$ cat config.mk
export PLATFORM = asap7
export DESIGN_NAME = float_to_ieee_packer_flat
export DESIGN_NICKNAME = d
export VERILOG_FILES = /design/src/rtl/float_to_ieee_packer_if.sv /design/src/rtl/float_to_ieee_packer.sv /design/src/flat_wrapper.sv
export SDC_FILE = /design/constraint.sdc
export NUM_CORES = 1
export LEC_CHECK = 0
export BUFFER_PORTS_ARGS = -buffer_cell BUFx3_ASAP7_75t_R
export CORE_ASPECT_RATIO = 0.8
export CORE_MARGIN = 1.2
export CORE_UTILIZATION = 50
export CORNER = TC
export CTS_CLUSTER_DIAMETER = 10
export CTS_CLUSTER_SIZE = 8
export DETAILED_ROUTE_END_ITERATION = 16
export PLACE_DENSITY = 0.8
export SLEW_MARGIN = 10
export SYNTH_ARGS = -nofsm -noshare
export SYNTH_HDL_FRONTEND = slang
export SYNTH_SLANG_ARGS = --single-unit
$ cat constraint.sdc
# times in ps, capacitances in fF
create_clock -name clk_i -period 525 [get_ports clk_i]
set_input_delay 52.5 -clock clk_i [delete_from_list [all_inputs] [get_ports clk_i]]
set_output_delay 52.5 -clock clk_i [all_outputs]
set_load 0.5 [all_outputs]
$ cat src/rtl/float_to_ieee_packer_if.sv
// Handshake bundle between the coprocessor result path and the IEEE packer.
// in_* carries the internal float in, out_* carries the packed single out.
interface float_to_ieee_packer_if #(
   parameter int Nm = 23,
   parameter int Ne = 8
) ();
   logic              in_valid;
   logic              in_ready;
   logic [Ne+Nm+2:0]  in_float;
   logic              out_valid;
   logic              out_ready;
   logic [31:0]       out_ieee;
   logic              out_ovf;
   logic              out_unf;

   modport master (
      output in_valid, in_float, out_ready,
      input  in_ready, out_valid, out_ieee, out_ovf, out_unf
   );

   modport slave (
      input  in_valid, in_float, out_ready,
      output in_ready, out_valid, out_ieee, out_ovf, out_unf
   );
endinterface

$ cat src/rtl/float_to_ieee_packer.sv
// Serial normalize, round-nearest-even and bias of the internal float
// into an IEEE-754 single; one operation in flight at a time.
module float_to_ieee_packer #(
   parameter int Nm = 23,
   parameter int Ne = 8
) (
   input logic                clk_i,
   input logic                rst_i,
   float_to_ieee_packer_if.slave bus
);
   localparam int EW = Ne + 3 + $clog2(Nm + 2);
   localparam logic signed [EW-1:0] ONE  = EW'(1);
   localparam logic signed [EW-1:0] BIAS = EW'(127);
   localparam logic signed [EW-1:0] EMAX = EW'(255);
   localparam logic signed [EW-1:0] EMIN = EW'(0);

   typedef enum logic [1:0] {IDLE, NORM, ROUND, OUT} state_e;

   state_e                 state_q, state_d;
   logic                   s_q, s_d;
   logic signed [EW-1:0]   exp_q, exp_d;
   logic [Nm:0]            mant_q, mant_d;
   logic [22:0]            frac_q, frac_d;
   logic                   zero_q, zero_d;
   logic                   vld_q, vld_d;
   logic [31:0]            ieee_q, ieee_d;
   logic                   ovf_q, ovf_d;
   logic                   unf_q, unf_d;

   logic signed [Ne:0]     in_exp;
   logic signed [EW-1:0]   eb;
   logic [22:0]            rnd_frac;
   logic                   rnd_carry;

   assign in_exp = bus.in_float[Nm+Ne+1:Nm+1];
   assign eb     = exp_q + BIAS;

   // The hidden bit is always 1 here, so carry-out only on an all-ones fraction.
   if (Nm > 23) begin : g_rnd
      logic [22:0] kept;
      logic        guard;
      logic        sticky;
      logic        up;
      assign kept  = mant_q[Nm-1 -: 23];
      assign guard = mant_q[Nm-24];
      if (Nm > 24) begin : g_st
         assign sticky = |mant_q[Nm-25:0];
      end else begin : g_nst
         assign sticky = 1'b0;
      end
      assign up        = guard & (sticky | kept[0]);
      assign rnd_frac  = kept + 23'(up);
      assign rnd_carry = up & (&kept);
   end else begin : g_pad
      assign rnd_frac  = 23'(mant_q[Nm-1:0]) << (23 - Nm);
      assign rnd_carry = 1'b0;
   end

   always_ff @(posedge clk_i) begin
      if (rst_i) state_q <= IDLE;
      else       state_q <= state_d;
   end

   always_comb begin
      state_d = state_q;
      unique case (state_q)
         IDLE:  if (bus.in_valid) state_d = NORM;
         NORM: begin
            if (mant_q == '0)     state_d = OUT;
            else if (mant_q[Nm])  state_d = ROUND;
         end
         ROUND: state_d = OUT;
         OUT:   if (vld_q && bus.out_ready) state_d = IDLE;
         default: state_d = IDLE;
      endcase
   end

   always_comb begin
      s_d    = s_q;
      exp_d  = exp_q;
      mant_d = mant_q;
      frac_d = frac_q;
      zero_d = zero_q;
      vld_d  = vld_q;
      ieee_d = ieee_q;
      ovf_d  = ovf_q;
      unf_d  = unf_q;
      unique case (state_q)
         IDLE: begin
            if (bus.in_valid) begin
               s_d    = bus.in_float[Nm+Ne+2];
               exp_d  = EW'(in_exp);
               mant_d = bus.in_float[Nm:0];
               zero_d = 1'b0;
            end
         end
         NORM: begin
            if (mant_q == '0) begin
               zero_d = 1'b1;
            end else if (!mant_q[Nm]) begin
               mant_d = mant_q << 1;
               exp_d  = exp_q - ONE;
            end
         end
         ROUND: begin
            frac_d = rnd_frac;
            if (rnd_carry) exp_d = exp_q + ONE;
         end
         OUT: begin
            if (!vld_q) begin
               vld_d = 1'b1;
               ovf_d = 1'b0;
               unf_d = 1'b0;
               if (zero_q) begin
                  ieee_d = {s_q, 31'b0};
               end else if (eb >= EMAX) begin
                  ieee_d = {s_q, 8'hFF, 23'b0};
                  ovf_d  = 1'b1;
               end else if (eb <= EMIN) begin
                  ieee_d = {s_q, 31'b0};
                  unf_d  = 1'b1;
               end else begin
                  ieee_d = {s_q, eb[7:0], frac_q};
               end
            end else if (bus.out_ready) begin
               vld_d = 1'b0;
            end
         end
         default: ;
      endcase
   end

   always_ff @(posedge clk_i) begin
      if (rst_i) begin
         s_q    <= 1'b0;
         exp_q  <= '0;
         mant_q <= '0;
         frac_q <= '0;
         zero_q <= 1'b0;
         vld_q  <= 1'b0;
         ieee_q <= '0;
         ovf_q  <= 1'b0;
         unf_q  <= 1'b0;
      end else begin
         s_q    <= s_d;
         exp_q  <= exp_d;
         mant_q <= mant_d;
         frac_q <= frac_d;
         zero_q <= zero_d;
         vld_q  <= vld_d;
         ieee_q <= ieee_d;
         ovf_q  <= ovf_d;
         unf_q  <= unf_d;
      end
   end

   always_comb begin
      bus.in_ready  = (state_q == IDLE);
      bus.out_valid = vld_q;
      bus.out_ieee  = ieee_q;
      bus.out_ovf   = ovf_q;
      bus.out_unf   = unf_q;
   end
endmodule

$ cat src/flat_wrapper.sv
// flat-port wrapper written by rule: the top's interface ports become plain ports
module float_to_ieee_packer_flat 
#(
   parameter int Nm = 23,
   parameter int Ne = 8
)
  (clk_i, rst_i, bus_in_valid, bus_in_float, bus_out_ready, bus_in_ready, bus_out_valid, bus_out_ieee, bus_out_ovf, bus_out_unf);
  float_to_ieee_packer_if #(.Nm(Nm), .Ne(Ne)) bus_i ();
  input logic clk_i;
  input logic rst_i;
  input wire logic [$bits(bus_i.in_valid)-1:0] bus_in_valid;
  input wire logic [$bits(bus_i.in_float)-1:0] bus_in_float;
  input wire logic [$bits(bus_i.out_ready)-1:0] bus_out_ready;
  output wire logic [$bits(bus_i.in_ready)-1:0] bus_in_ready;
  output wire logic [$bits(bus_i.out_valid)-1:0] bus_out_valid;
  output wire logic [$bits(bus_i.out_ieee)-1:0] bus_out_ieee;
  output wire logic [$bits(bus_i.out_ovf)-1:0] bus_out_ovf;
  output wire logic [$bits(bus_i.out_unf)-1:0] bus_out_unf;
  assign bus_i.in_valid = bus_in_valid;
  assign bus_i.in_float = bus_in_float;
  assign bus_i.out_ready = bus_out_ready;
  assign bus_in_ready = bus_i.in_ready;
  assign bus_out_valid = bus_i.out_valid;
  assign bus_out_ieee = bus_i.out_ieee;
  assign bus_out_ovf = bus_i.out_ovf;
  assign bus_out_unf = bus_i.out_unf;
  float_to_ieee_packer #(.Nm(Nm), .Ne(Ne)) u_core (.clk_i(clk_i), .rst_i(rst_i), .bus(bus_i));
endmodule
==> impl.org <==
** Flow run
- Max_cap viols :: 0

** Floorplanning
- Y dimension of the die :: 13.8 µm
- Ports placed on the boundary :: 74
- The floorplan step defined a die boundary enclosing 228 µm².
- Chip width :: 16.6 µm
- Floorplan core area :: 157 µm²
- The initialized floorplan defines 41 standard-cell rows.
- Starting Density :: 0.515

** Logic synthesis
- Cells after Synth :: 603
- After synthesis, the share of flip-flops with an asynchronous set or reset is 0.
- Cell variety after synth :: 40
- Share of the synthesized area in the top cell type :: 0.369
- After synthesis, the most frequently instantiated cells are DFFHQNx1, INVx1, NAND2x1.
- The mapped netlist covers 80.7 µm².
- The synthesized design contains 102 register bits.
- Part of the Yosys area used for sequential elements :: 0.369
- Synthesized area divided by synthesized cell count :: 0.134 µm²
- When the netlist entered floorplanning its net count stood at 641.
- Cell types with the largest area share after synthesis :: DFFHQNx1, NAND2x1, AOI211x1, AND4x1, AO32x1
- Of all cell types, the one taking the most synthesized area is DFFHQNx1.
- By instance count, the leading cell after synthesis is DFFHQNx1.
- Synth Flop Type :: DFFHQNx1
- Count of yosys warnings during synthesis :: 1

** Timing
- Final-report hold violation count :: 0
- Unrepaired setup endpoints after global routing :: false
- Setup TNS :: 0 ps
- Count of endpoints failing setup in the final report :: 0
- For the pin with the worst max-slew slack, the measured transition is 205 ps.
- The final-report max-slew violation count came to 0.
- The worst path needs 388 ps of the cycle, external delays included.
- Worst Skew :: 5.51 ps
- Crit share post-route :: 0.740
- Timing would allow up to 2.58 GHz.
- Post-route setup slack :: 137 ps
- Worst max-slew margin expressed relative to the limit :: 0.358

** Critical path
- Reg-to-Reg End :: u_core.exp_q[0]
- Number of cells traversed by the worst register-to-register path :: 6
- Setup slack on the worst reg-to-reg path comes out at 137 ps.
- The worst setup path is captured at a register.
- CP max FO :: 22
- Ordered cell list for the critical path :: NAND2x2 > INVx2 > NAND2x1 > AND4x1 > OR3x1 > OA211x2
- Critical path's largest stage delay :: 105 ps
- For the worst setup path, the data required time is 583 ps.
- Startpoint Class :: register
- Data arrives at the worst endpoint at 447 ps.
- The slowest stage of the critical path belongs to the cell DFFHQNx1.
- In this run the critical register-to-register path is launched from u_core.state_q[1].
- Crit Path Class :: register to register

** Hold path
- The worst hold path terminates at u_core.mant_q[0].
- The worst hold path passes through 3 cells.
- Worst min-delay path startpoint :: bus_in_float[0]
- The tightest min-delay check is of the input port to register type.

** CTS
- Later-pin clock latency in the skew report :: 68 ps
- Hold repair after CTS inserted 0 buffers.
- After clock tree synthesis, the repair step resized 0 gates.
- Reg clk slew, reported paths :: 32 ps
- CTS buffer count :: 9
- Number of setup buffers added after CTS :: 0
- Clock root buffer master :: BUFx4
- TritonCTS built the clock tree.
- The longest clock path from root to sink contains 2 buffers.
- Number of levels the H-tree was split into :: 3
- CTS Sinks :: 102

** Placement
- RD Place Congestion :: 0.564
- Place WS :: 140 ps
- DP Wirelength :: 1160 µm
- Port bufs :: 73

** GRT
- M2 is the most crowded layer.
- For this run, global-route usage on M3 was measured as 0.142.
- For this run, global-route usage on M2 was measured as 0.219.
- Maximum number of pins on one net before global-route repair :: 47
- The first global-routing pass estimated 2570 µm of wire.
- For this run, the total global-route usage over all layers was measured as 0.0838.
- Total congestion overflow :: 0
- Global-route M4 utilization :: 0.0243
- The number of global-route vias before repair came to 5102.

** Power
- Peak supply drop :: 2870 µV
- For this design the ratio of total power to cell area is 7820 nW/µm².
- The analysis attributes to cell leakage a power of 79.1 nW.

** Status
- The run finished with clean final reports.

** Layout
- Filler Cells Inserted :: 746
- The net count of the finished layout is 683.
- N_diodes :: 0
- In the final layout, the share of cells above drive strength 1 is 0.320.
- Compared with the post-synthesis result, the final layout area differs by 9.22%.

** Drt
- Final routed wirelength across all metal layers :: 1590 µm
- The detail route stage leaves a number of antenna-violating nets equal to 0.
- Vias after detailed routing :: 5794
- After the first detailed-routing iteration, the DRC count stood at 201.
- Vias per cell :: 7.93
- DR DRC count :: 0
- Wire per inst :: 2.18 µm
- The first TritonRoute pass finished after 4 iterations.
[report_power, final]
part	internal [mW]	switching (mW)	leakage (nW)
sequential	0.275	0.0390	22.7
clock	0.0573	0.0823	2.44
combinational	0.104	0.132	54.0
total	0.436	0.254	79.1
[worst max-delay path, delay by kind of cell (launching register included)]
kind | cells | cell delay (ps)
and+or+nand+nor | 4 | 185
DFF | 1 | 105
buffers and inverters | 1 | 60
AOI/OAI and AO/OA | 1 | 26
[sequential cells by signal (all words and copies together), names as in the netlist]
signal	count
u_core.state_q	2
u_core.bus.out_ieee	32
u_core.bus.out_unf	1
u_core.exp_q	16
u_core.frac_q	23
u_core.zero_q	1
u_core.bus.out_valid	1
u_core.bus.out_ovf	1
u_core.mant_q	24
u_core.s_q	1
[kinds of logic after synthesis]
group	count (synthesis)	share of synthesized area
AND/OR/NAND/NOR	215	0.265
buffers and inverters	121	0.0924
flip-flops	102	0.369
XOR/XNOR	6	0.0119
AO/OA/AOI/OAI	159	0.262
[layer usage]
layer | share of wire | routed length (µm) | vias to the layer above
M6 | 0 | 0 | 0
M4 | 0.12 | 187 | 52
M2 | 0.42 | 663 | 3089
M5 | 0.031 | 50 | 0
M3 | 0.43 | 693 | 421
M7 | 0 | 0 | -
M1 | - | - | 2232
[cell usage in the layout, fill, tap and decap left out, types with 9 or more instances in the layout]
master    netlist  final
AOI211x1       29     29
AND2x2         15     15
OA21x2         16     16
INVx1          69     68
NAND2x1        66     66
OA211x2        29     29
BUFx3           6     78
AND4x1         38     38
AO32x1         31     31
OR3x1          31     31
AO21x1         16     16
BUFx4           0      9
AOI21x1        10     10
AND2x4         20     20
DFFHQNx1      102    102
AOI221x1        9      9
NOR2x1         10     10
AND3x1         18     18
[stage by stage]
stage | utilization | area, µm² | total power, mW | hold slack, ps | instances
6_report | 0.563 | 88.1 | 0.689 | 3.72 | 731
2_1_floorplan | - | 80.7 | 0.539 | 62.1 | 603
3_3_place_gp | 0.549 | 86.0 | 0.553 | 68.0 | 716
3_5_place_dp | 0.549 | 86.0 | 0.557 | 69.2 | 716
4_1_cts | 0.563 | 88.1 | 0.688 | 3.09 | 731
5_1_grt | 0.563 | 88.1 | 0.709 | 0.993 | 731
[how the worst max path moves through the flow]
stage	from	end	cells past startpoint	slack (ps)
finish	u_core.state_q[1]	u_core.exp_q[0]	6	137
detailed placement	u_core.state_q[1]	u_core.exp_q[0]	6	140
CTS	u_core.state_q[1]	bus_in_ready	3	140
floorplan	u_core.state_q[1]	u_core.exp_q[3]	6	253
global route	u_core.state_q[1]	bus_in_ready	3	125
global placement	u_core.state_q[1]	u_core.exp_q[0]	6	150
[area by class of cell]
type | count | area, µm² | area share
Multi-Input combinational cell | 380 | 43.5 | 0.493
Sequential cell | 102 | 29.7 | 0.338
Timing Repair Buffer | 81 | 7.26 | 0.0824
Inverter | 71 | 3.15 | 0.0357
Tap cell | 82 | 2.39 | 0.0271
Clock buffer | 11 | 1.43 | 0.0162
Clock inverter | 4 | 0.656 | 0.00745
(Power assumes the default switching activity.)
